$ cat config.mk
export PLATFORM = asap7
export DESIGN_NAME = regbank_port_sequencer
export DESIGN_NICKNAME = d
export VERILOG_FILES = /design/src/rtl/regbank_port_sequencer.sv
export SDC_FILE = /design/constraint.sdc
export NUM_CORES = 1
export LEC_CHECK = 0
export BUFFER_PORTS_ARGS = -buffer_cell BUFx2_ASAP7_75t_R
export CORE_ASPECT_RATIO = 1.25
export CORE_MARGIN = 1
export CORE_UTILIZATION = 57
export CORNER = BC
export CTS_CLUSTER_DIAMETER = 25
export DETAILED_ROUTE_END_ITERATION = 6
export PLACE_DENSITY = 0.94
export RECOVER_POWER = 25
export SYNTH_ARGS = -nofsm -noshare
export SYNTH_HDL_FRONTEND = slang
export SYNTH_SLANG_ARGS = --single-unit
$ cat constraint.sdc
# times in ps, capacitances in fF
create_clock -name clk -period 490 [get_ports clk]
set_clock_uncertainty 10 [all_clocks]
set_input_delay 98 -clock clk [delete_from_list [all_inputs] [get_ports clk]]
set_output_delay 98 -clock clk [all_outputs]
set_load 2 [all_outputs]
$ cat src/rtl/regbank_port_sequencer.sv
// Serialises one decoded-instruction request (writeback, then up to two source reads)
// onto the single-ported register bank and returns the operands via valid/ready.
module regbank_port_sequencer #(
    parameter int unsigned DATA_W = 16,
    parameter int unsigned ADDR_W = 3
) (
    input  logic              clk,
    input  logic              rst,
    input  logic              req_valid,
    output logic              req_ready,
    input  logic              req_wr_en,
    input  logic [ADDR_W-1:0] req_rd,
    input  logic [DATA_W-1:0] req_wdata,
    input  logic [1:0]        req_nrd,
    input  logic [ADDR_W-1:0] req_rs1,
    input  logic [ADDR_W-1:0] req_rs2,
    output logic              rsp_valid,
    input  logic              rsp_ready,
    output logic [DATA_W-1:0] rsp_op_a,
    output logic [DATA_W-1:0] rsp_op_b,
    output logic [ADDR_W-1:0] bank_sel,
    output logic              bank_treg,
    output logic              bank_lreg,
    output logic [DATA_W-1:0] bank_din,
    input  logic [DATA_W-1:0] bank_dout
);

    typedef enum logic [2:0] {
        StIdle,
        StWrite,
        StReadA,
        StReadB,
        StResp
    } state_e;

    state_e              state_q, state_d;
    logic                wr_en_q, wr_en_d;
    logic [ADDR_W-1:0]   rd_q, rd_d;
    logic [DATA_W-1:0]   wdata_q, wdata_d;
    logic [1:0]          nrd_q, nrd_d;
    logic [ADDR_W-1:0]   rs1_q, rs1_d;
    logic [ADDR_W-1:0]   rs2_q, rs2_d;
    logic [DATA_W-1:0]   op_a_q, op_a_d;
    logic [DATA_W-1:0]   op_b_q, op_b_d;
    logic [1:0]          nrd_clamp;

    assign nrd_clamp = (req_nrd == 2'd3) ? 2'd2 : req_nrd;

    always_ff @(posedge clk or posedge rst) begin
        if (rst) begin
            state_q <= StIdle;
            wr_en_q <= 1'b0;
            rd_q    <= '0;
            wdata_q <= '0;
            nrd_q   <= 2'd0;
            rs1_q   <= '0;
            rs2_q   <= '0;
            op_a_q  <= '0;
            op_b_q  <= '0;
        end else begin
            state_q <= state_d;
            wr_en_q <= wr_en_d;
            rd_q    <= rd_d;
            wdata_q <= wdata_d;
            nrd_q   <= nrd_d;
            rs1_q   <= rs1_d;
            rs2_q   <= rs2_d;
            op_a_q  <= op_a_d;
            op_b_q  <= op_b_d;
        end
    end

    always_comb begin
        state_d = state_q;
        wr_en_d = wr_en_q;
        rd_d    = rd_q;
        wdata_d = wdata_q;
        nrd_d   = nrd_q;
        rs1_d   = rs1_q;
        rs2_d   = rs2_q;
        op_a_d  = op_a_q;
        op_b_d  = op_b_q;
        case (state_q)
            StIdle: begin
                // req_ready is only low in IDLE during reset, which holds the flops anyway
                if (req_valid) begin
                    wr_en_d = req_wr_en;
                    rd_d    = req_rd;
                    wdata_d = req_wdata;
                    nrd_d   = nrd_clamp;
                    rs1_d   = req_rs1;
                    rs2_d   = req_rs2;
                    op_a_d  = '0;
                    op_b_d  = '0;
                    if (req_wr_en) begin
                        state_d = StWrite;
                    end else if (nrd_clamp != 2'd0) begin
                        state_d = StReadA;
                    end else begin
                        state_d = StResp;
                    end
                end
            end
            StWrite: begin
                state_d = (nrd_q != 2'd0) ? StReadA : StResp;
            end
            StReadA: begin
                op_a_d  = bank_dout;
                state_d = (nrd_q == 2'd2) ? StReadB : StResp;
            end
            StReadB: begin
                op_b_d  = bank_dout;
                state_d = StResp;
            end
            StResp: begin
                if (rsp_ready) begin
                    state_d = StIdle;
                end
            end
            default: begin
                state_d = StIdle;
            end
        endcase
    end

    // Bank port is decoded from registered state only, never from req_* or rsp_ready.
    always_comb begin
        bank_sel  = '0;
        bank_treg = 1'b0;
        bank_lreg = 1'b0;
        bank_din  = '0;
        case (state_q)
            StWrite: begin
                bank_lreg = 1'b1;
                bank_sel  = rd_q;
                bank_din  = wdata_q;
            end
            StReadA: begin
                bank_treg = 1'b1;
                bank_sel  = rs1_q;
            end
            StReadB: begin
                bank_treg = 1'b1;
                bank_sel  = rs2_q;
            end
            default: begin
                bank_sel = '0;
            end
        endcase
    end

    assign req_ready = (state_q == StIdle) && !rst;
    assign rsp_valid = (state_q == StResp);
    assign rsp_op_a  = op_a_q;
    assign rsp_op_b  = op_b_q;

endmodule

==> results of run 1 <==
## layer usage
layer  share of wire [%]  track usage [%]
M5                   5.7             3.99
M6                     0                0
M3                    50             20.1
M4                    13             3.86
M7                     0                0
M2                    31             19.6
## cells by family (layout without fill, tap and decap cells)
kind of cell | after synthesis | count (layout) | share of synthesized area, %
other | 1 | 62 | 0.100
AND/OR/NAND/NOR | 98 | 98 | 20.3
AO/OA/AOI/OAI | 74 | 74 | 17.4
flip-flops | 62 | 62 | 53.9
buffers and inverters | 66 | 167 | 8.29
## worst paths after layout
kind | startpoint | to | slack (ps)
hold / removal | rd_q[1] | rd_q[1] | 39
setup / recovery | state_q[0] | bank_sel[0] | 128
max in group asynchronous | rst | wdata_q[11] | 325
min in group asynchronous | rst | wdata_q[14] | 100
hold reg to reg | rd_q[1] | rd_q[1] | 39
setup reg to reg | state_q[0] | rsp_op_a[9] | 194
## final cells by class
class,count,share of cell area [%]
clock buffers,14,2.58
clock inverters,2,0.261
inverters,48,3.78
multi-input cells,172,29.5
flip-flops and latches,62,42.0
well taps,70,3.65
tie cells,62,4.85
repair buffers,103,13.4
## power groups by stage
| stage | Clock (mW) | Sequential, mW | Combinational (mW) |
|---|---|---|---|
| after CTS | 0.135 | 0.360 | 0.478 |
| after global placement | 0 | 0.363 | 0.469 |
| after detailed placement | 0 | 0.365 | 0.476 |
| after floorplan | 0 | 0.349 | 0.390 |
| final | 0.135 | 0.359 | 0.477 |
| after global routing | 0.141 | 0.364 | 0.499 |
## metrics by stage
step	setup slack (ps)	cell area, sq um
3_5_place_dp	178	54.4
3_3_place_gp	182	54.4
4_1_cts	128	56.0
5_1_grt	120	55.9
2_1_floorplan	113	46.3
6_report	128	55.9
## tightest hold or removal path: stages, from the launching register on
cell         delay, ps
DFFASRHQNx1         40
INVx1                7
OA21x2              16
## Yosys cell counts (all sizes together)
cell,instances
TIEHI,1
OA21,30
NOR2,17
AND4,1
OR5,1
AO21,20
AND2,19
NAND3,1
NAND2,25
OA211,7
AO32,17
DFFASRHQN,62
AND3,22
BUF,18
INV,48
OR3,12
## state kept, by name (all words and copies together), names as in the netlist
name / count
rsp_op_a: 16
rsp_op_b: 16
wdata_q: 16
rd_q: 3
rs1_q: 3
rs2_q: 3
state_q: 3
nrd_q: 2
==> key figures, run 1 <==
Yosys
  • Area leader, netlist: DFFASRHQNx1
  • Synth Area per Inst: 0.145 sq um
  • Synth Instances: roughly 300
  • Synth Warn #: 1
  • Netlist cell types: 21
  • Register area share after synthesis: a little over half
  • Post-synth top area share: 53.9%
  • Post-Syn Area: 43.6 sq um
  • Synth area leaders: DFFASRHQNx1 (54%), OA21x2 (7.0%), NAND2x1 (4.8%)
  • Yosys reg bits: 62

Run status
  • Outcome: finished clean

Critical path
  • CP max stage cell: DFFASRHQNx1
  • Crit path max fanout: 23
  • Worst path depth: 4
  • Kind of critical path: reg2out
  • CP top delay family: buffers and inverters
  • Critical Path RT: 382 ps
  • Critical Path, Cell by Cell: INVx1 -> AND3x1 -> OA21x2 -> BUFx2
  • CP Data Arrival Time: 254 ps
  • CP Launch Type: flip-flop
  • Reg2Reg Depth: 4
  • Buf+Inv Stages, Crit Path: 2
  • CP peak stage delay: 79 ps
  • Worst setup EP type: primary output

Cells and area
  • Post-layout net count: 506
  • Number of fill cells in the layout: around 370
  • Area of the multi-input gates: roughly 16 sq um
  • Sequential cell area: 23.5 sq um
  • Fin cells: 533
  • Commonest non-fill, non-tap cell in the layout: BUFx2
  • Area grow syn2layout: 28.2%
  • Ratio of cells with drive above 1 in the final layout: 38.4%
  • Most frequent cells in the layout: BUFx2 (114), DFFASRHQNx1 (62), TIEHIx1 (62)
  • Core Util, Final: 76.1%
  • ANT cells: 0

STA
  • Final setup TNS: 0 ps
  • Final period utilization: between 70% and 80%
  • Max Fclk: 2760 MHz
  • Hold WS: roughly 39 ps
  • Slew HR: 27.5%
  • Slew at the pin closest to its max-slew limit: between 200 and 250 ps
  • Min cycle time layout: 362 ps
  • Final Hold Viols: 0
  • Setup violations, final: 0
  • Unrepaired setup endpoints after global routing: no
  • Max Slew Vio Count: 0

Clocking
  • CTS tree: done
  • Setup Fix Bufs, Post-CTS: 0
  • Clock latency at the later pin of the worst-skew pair: 43 ps
  • # clock sinks: 62
  • Longest Clk Path Bufs: 2
  • Clk slew on worst S/H paths: between 20 and 25 ps
  • Post-CTS Hold Buffers: 0
  • # resized after CTS: 0
  • H-tree levels: 3
  • Clock root cell: BUFx2
  • Cts bufs inserted: 9

Global route
  • Final global-route overflow total: 0
  • Largest net degree at the start of global routing: between 70 and 80
  • Vias in the first global route: 3259
  • Total track usage: under 10%
  • First-pass GRT wire length: 1.48 mm

Floorplanning
  • Row count: 35
  • Die area: between 100 and 150 sq um
  • Die Y: 11.8 microns
  • Initial Util: 59.4%
  • Die width: around 9.8 microns
  • Core area: 73.5 sq um
  • I/O Pins: just over 100

Drt
  • Drt initial violations: about 110
  • Initial DRT Pass Iterations: 2
  • M2 wire length: 282 microns
  • DRC Markers: 0
  • Post-route ant nets: 0
  • M3 routed WL: ~450 microns
  • Via Count: ~3400
  • Drt wl/cell: 1.70 microns
  • M4 routed WL: 117 microns
  • Final wirelength: 906 microns
  • Average vias per placed instance: around 6.4

Power
  • Power, Total: slightly below 1 mW
  • Power Density: 17400 nW/um^2
  • P_sw: 365 uW
  • Clock power share: about 14%
  • Register share of total power: 37.0%
  • Comb pwr share: between 40% and 50%
  • Worst vdd ir: 3.46 mV
  • Pleak: about 26 nW
  • Internal: ~610 uW
  • Sw Share: 37.6%

Job
  • MaxCap Viol Count: 0

Placement
  • PortBufs: 102
  • GP Congestion: 0.540
  • Dpl hpwl: 678 microns
  • DP Cell Count: 517

Worst hold path
  • Min-delay worst type: reg2reg
  • Hold depth: 2
(Power assumes the default switching activity.)
==> run 2: changes to the inputs <==
- CORE_UTILIZATION: 57 -> 48
- PLACE_DENSITY: 0.94 -> 0.86
- clock period: 490 -> 315 ps (I/O delays scaled with it)
==> run 2 against run 1 <==
Die area rose by 15%. Design area rose by 1.1%. Largest power group unchanged. Largest cell class unchanged. Final cell count up 2.4%. Non-clock buffer count rose by 6. Register-to-register slack got worse by 110 ps.
==> key figures, run 2 (synthesis results as in run 1) <==
Placement
  • GP Congestion: 0.545
  • Post-Place Cell Area: 55.2 sq um
  • Dpl hpwl: 685 microns
  • PortBufs: 102
  • DP Cell Count: 531

Critical path
  • Reg2Reg Depth: 6
  • CP Launch Type: flip-flop
  • Worst setup EP type: primary output
  • R2R Setup Slk: slightly above 80 ps
  • Reg-to-Reg Start: state_q[1]
  • Kind of critical path: reg2out
  • Crit path max fanout: 17
  • R2r endpoint: rsp_op_a[4]
  • Critical Path RT: 242 ps
  • CP Data Arrival Time: 220 ps

Power
  • Pleak: 27.0 nW
  • Power Density: approximately 27000 nW/um^2
  • Worst vdd ir: 6.11 mV
  • Power, Total: 1.51 mW

Clocking
  • Clock root cell: BUFx2
  • Clock latency at the later pin of the worst-skew pair: between 40 and 50 ps
  • H-tree levels: 3
  • Cts bufs inserted: 9
  • Post-CTS Hold Buffers: 0
  • Clk slew on worst S/H paths: 22 ps
  • # resized after CTS: 0
  • Longest Clk Path Bufs: 2
  • # clock sinks: 62
  • CTS tree: done
  • Setup Fix Bufs, Post-CTS: 0

Drt
  • Drt initial violations: 95
  • Drt wl/cell: about 1.7 microns
  • Average vias per placed instance: between 6 and 7
  • Post-route ant nets: 0
  • Via Count: 3339
  • Final wirelength: around 900 microns
  • Initial DRT Pass Iterations: 4
  • DRC Markers: 0

STA
  • Max Fclk: 3410 MHz
  • Slew at the pin closest to its max-slew limit: 204 ps
  • Final period utilization: 93.1%
  • Unrepaired setup endpoints after global routing: no
  • Min cycle time layout: 293 ps
  • Max Slew Vio Count: 0
  • Slew HR: 36.1%
  • Final setup TNS: 0 ps
  • Final Hold Viols: 0
  • Setup violations, final: 0

Cells and area
  • Fin area: 56.6 sq um
  • Commonest non-fill, non-tap cell in the layout: BUFx2
  • Ratio of cells with drive above 1 in the final layout: between 30% and 40%
  • ANT cells: 0
  • Fin cells: approximately 550
  • Most frequent cells in the layout: BUFx2 (116), DFFASRHQNx1 (62), TIEHIx1 (62)
  • Area grow syn2layout: 29.7%
  • Post-layout net count: 512

Global route
  • Final global-route overflow total: 0
  • Largest net degree at the start of global routing: 63
  • First-pass GRT wire length: 1.48 mm
  • Total track usage: under 10%
  • Vias in the first global route: 3245

Worst hold path
  • Worst hold endpoint: rsp_op_a[12]
  • Hold depth: 2
  • Min-delay worst type: in2reg
  • HP Start: bank_dout[12]

Floorplanning
  • I/O Pins: 103
  • Die area: 133 sq um
  • Initial Util: between 40 and 50%
  • Die width: 10.5 microns
  • Core area: 89.3 sq um
  • Row count: 39
  • Die Y: 12.7 microns

Job
  • MaxCap Viol Count: 0

Run status
  • Outcome: finished clean
[run 2: cell types whose count changed in the layout (fill, tap and decap cells not counted), sizes merged]
cell	change
INV	-2
BUF	+7
[run 2: layout make-up]
class / count / area (sq um)
fill: 491 / 32.7
inverter: 48 / 2.11
timing repair buffer: 109 / 8.09
tie: 62 / 2.71
sequential: 62 / 23.5
multi-input combinational: 172 / 16.5
tap: 78 / 2.27
clock buffer: 15 / 1.41
[run 2: power by group]
part	internal (mW)	switching, mW
logic	0.378	0.395
clock network	0.0963	0.0975
registers	0.468	0.0740
[run 2: worst max-delay path by stage]
| stage | start | to | cells past startpoint |
|---|---|---|---|
| CTS | state_q[1] | bank_din[15] | 4 |
| floorplan | rst | req_ready | 2 |
| finish | state_q[1] | bank_din[8] | 4 |
| global placement | state_q[1] | bank_lreg | 4 |
| global route | state_q[1] | bank_din[8] | 4 |
| detailed placement | state_q[1] | bank_din[8] | 4 |
[run 2: per-layer routing]
| layer | up-vias | routed length [microns] | GRT usage, % |
|---|---|---|---|
| M7 | - | 0 | 0 |
| M6 | 0 | 0 | 0 |
| M5 | 0 | 52 | 3.90 |
| M4 | 60 | 105 | 4.14 |
| M3 | 236 | 466 | 17.7 |
| M2 | 1786 | 300 | 16.5 |
| M1 | 1257 | - | - |
[run 2: metrics by stage]
| step | utilization [%] | worst slack, ps | hold slack [ps] |
|---|---|---|---|
| after floorplan | - | 8.50 | 37.6 |
| after global placement | 61.8 | 76.8 | 39.1 |
| after detailed placement | 61.8 | 72.5 | 39.0 |
| after CTS | 63.4 | 22.1 | 18.8 |
| after global routing | 63.4 | 11.3 | 16.3 |
| final | 63.4 | 21.6 | 20.3 |
[run 2: worst max-delay path, cell delays in order, from the launching register on]
cell and delay [ps]:
DFFASRHQNx1 48, INVx2 17, OR3x1 65, NOR2x1 18, BUFx2 20
==> run 3: changes to the inputs <==
- ABC_AREA: not set -> 1
- CORE_UTILIZATION: 48 -> 47
- PLACE_DENSITY: 0.86 -> 0.84
- SLEW_MARGIN: not set -> 0
==> run 3 against run 2 <==
The flow now finishes with violations (max-capacitance violations, max-slew violations). Sequential cell count unchanged. Utilization decreased by 0.56 points. Worst setup slack got worse by 7.7 ps. Area after synthesis decreased by 0.20%. Routed wire length decreased by 6.8%. Sequential power increased by 5.4%. Final cell count decreased by 0.92%. Via count decreased by 6.9%. Critical path depth increased by 1. Global-route usage decreased by 0.52 points. Largest power group unchanged. Highest routed layer unchanged.
==> key figures, run 3 <==
Yosys
  • Synth top cells by count: INVx1 (72), DFFASRHQNx1 (62), OAI22x1 (32)
  • Synth Instances: 296
  • Post-synth top area share: 54.0%
  • Netlist cell types: 23
  • Area leader, netlist: DFFASRHQNx1
  • Most frequent cell after synthesis: INVx1
  • Register area share after synthesis: 54.0%
  • Synth Area per Inst: 0.147 sq um
  • Yosys reg bits: slightly above 60
  • Synth area leaders: DFFASRHQNx1 (54%), OAI22x1 (11%), INVx1 (7.2%)
  • Top FF cell, synth: DFFASRHQNx1
  • Post-Syn Area: 43.6 sq um
  • Async S/R FF share, synth: 100%
  • Synth Warn #: 1

STA
  • Unrepaired setup endpoints after global routing: no
  • Max Slew Vio Count: between 60 and 70
  • Final Hold Viols: 0
  • Slew HR: -16.4%
  • Setup violations, final: 0
  • Final period utilization: 95.6%
  • Min cycle time layout: 301 ps
  • Slew at the pin closest to its max-slew limit: 372 ps
  • Setup ws final: 13.9 ps
  • Max Fclk: 3320 MHz
  • Final setup TNS: 0 ps

Drt
  • Drt wl/cell: 1.59 microns
  • DRC Markers: 0
  • Post-route ant nets: 0
  • Initial DRT Pass Iterations: 3
  • Average vias per placed instance: approximately 5.7
  • Final wirelength: 862 microns
  • Via Count: 3109
  • Drt initial violations: 42

Placement
  • DP Cell Count: 524
  • Post-Place Cell Area: 54.7 sq um
  • PortBufs: 102
  • GP Congestion: 0.551
  • Dpl hpwl: 665 microns
  • Dpl ws: 47.4 ps

Cells and area
  • Most frequent cells in the layout: BUFx2 (113), INVx1 (72), DFFASRHQNx1 (62), TIEHIx1 (62), OAI22x1 (32)
  • Area grow syn2layout: 29.6%
  • Number of fill cells in the layout: 508
  • Commonest non-fill, non-tap cell in the layout: BUFx2
  • Ratio of cells with drive above 1 in the final layout: 33.0%
  • ANT cells: 0
  • Fin area: 56.4 sq um
  • Fin cells: 541
  • Post-layout net count: 506

Clocking
  • H-tree levels: 3
  • # clock sinks: 62
  • Clk slew on worst S/H paths: 22 ps
  • CTS tree: done
  • Longest Clk Path Bufs: 2
  • Clock root cell: BUFx2
  • Clock latency at the later pin of the worst-skew pair: around 45 ps
  • Cts bufs inserted: 9

Power
  • Register share of total power: 40.0%
  • P_sw: 583 uW
  • Power Density: 25300 nW/um^2
  • Clock power share: about 15%
  • Power, Total: about 1.4 mW
  • Internal: 844 uW
  • Worst vdd ir: 6.51 mV
  • Pleak: ~24 nW
  • Sw Share: about two fifths
  • Comb pwr share: 45.3%

Global route
  • Final global-route overflow total: 0
  • Vias in the first global route: 3093
  • First-pass GRT wire length: 1.39 mm
  • Largest net degree at the start of global routing: 63
  • Total track usage: roughly 8.0%

Floorplanning
  • Die width: 10.6 microns
  • I/O Pins: a little over 100
  • Die Y: between 10 and 15 microns
  • Die area: 135 sq um
  • Core area: 89.8 sq um
  • Row count: 39
  • Initial Util: 48.5%

Run status
  • Outcome: finished with violations
  • Failing checks: max-capacitance violations, max-slew violations

Critical path
  • Reg-to-Reg Start: state_q[0]
  • Reg2Reg Depth: 5
  • Worst setup EP type: primary output
  • Critical Path RT: ~240 ps
  • CP Data Arrival Time: 228 ps
  • CP startpoint: state_q[2]
  • Kind of critical path: reg2out
  • CP Launch Type: flip-flop
  • Crit path max fanout: 12

Worst hold path
  • HP Start: req_rs2[0]
  • Hold depth: 2
  • Min-delay worst type: in2reg

Job
  • MaxCap Viol Count: 1
## run 3: changes by cell type in the layout (fill, tap and decap cells not counted), moves of 4 or more
cell and delta:
OAI22x1 +32, OA21x2 -27, INVx1 +25, AO32x1 -17, NAND2x1 -15, OR3x1 -12, OA211x2 -7, AO21x1 +6
AOI21x1 +5, NOR2x1 -4, OAI21x1 +4
## run 3: metal layers
| layer | vias up | wire length (microns) | GRT usage, % |
|---|---|---|---|
| M3 | 208 | 415 | 15.5 |
| M1 | 1190 | - | - |
| M2 | 1653 | 288 | 16.3 |
| M4 | 58 | 108 | 3.79 |
| M6 | 0 | 0 | 0 |
| M5 | 0 | 49 | 4.31 |
| M7 | - | 0 | 0 |
## run 3: power by group through the flow
| stage | logic (mW) | clock network (mW) | registers, mW |
|---|---|---|---|
| finish | 0.646 | 0.210 | 0.571 |
| global route | 0.681 | 0.221 | 0.579 |
| CTS | 0.646 | 0.211 | 0.572 |
| detailed placement | 0.643 | 0 | 0.581 |
| global placement | 0.635 | 0 | 0.578 |
| floorplan | 0.516 | 0 | 0.564 |
## run 3: kinds of logic (layout without fill, tap and decap cells)
| family | after synthesis | count (layout) | share of synthesized area [%] |
|---|---|---|---|
| buffers and inverters | 91 | 197 | 11.0 |
| flip-flops | 62 | 62 | 54.0 |
| AND/OR/NAND/NOR | 72 | 72 | 15.8 |
| AO/OA/AOI/OAI | 70 | 70 | 19.0 |
| other | 1 | 62 | 0.100 |
## run 3: cell type report
type / count / area (sq um) / area share [%]
repair buffers: 106 / 7.79 / 13.8
inverters: 75 / 3.32 / 5.89
clock buffers: 14 / 1.44 / 2.56
clock inverters: 2 / 0.146 / 0.258
well taps: 78 / 2.27 / 4.03
flip-flops and latches: 62 / 23.5 / 41.6
multi-input cells: 142 / 15.3 / 27.0
tie cells: 62 / 2.71 / 4.80
## run 3: metrics by stage
stage	util (%)	hold WS, ps
after floorplan	-	26.3
after global placement	60.9	27.5
after detailed placement	60.9	27.8
after CTS	62.7	17.0
after global routing	62.8	14.0
final	62.8	18.4
## run 3: path summary, 6_finish.rpt
check,endpoint,slack (ps)
max,bank_din[4],14
min,rs2_q[0],18
max reg2reg,rsp_op_a[12],37
min reg2reg,rsp_op_b[1],28
max in group asynchronous,rsp_op_a[15],134
min in group asynchronous,wdata_q[7],105
## run 3: what timing repair did
item	in CTS	in global routing
gates resized for setup	0	1
endpoints found under the hold margin	0	0
endpoints found under the setup margin	0	14
hold buffers	0	0
setup buffers	0	1
## run 3: critical path: stages (launching register included)
cell and delay, ps:
DFFASRHQNx1 64, NAND2x2 28, NOR2x2 24, BUFx3 28
AND2x2 19, BUFx2 15
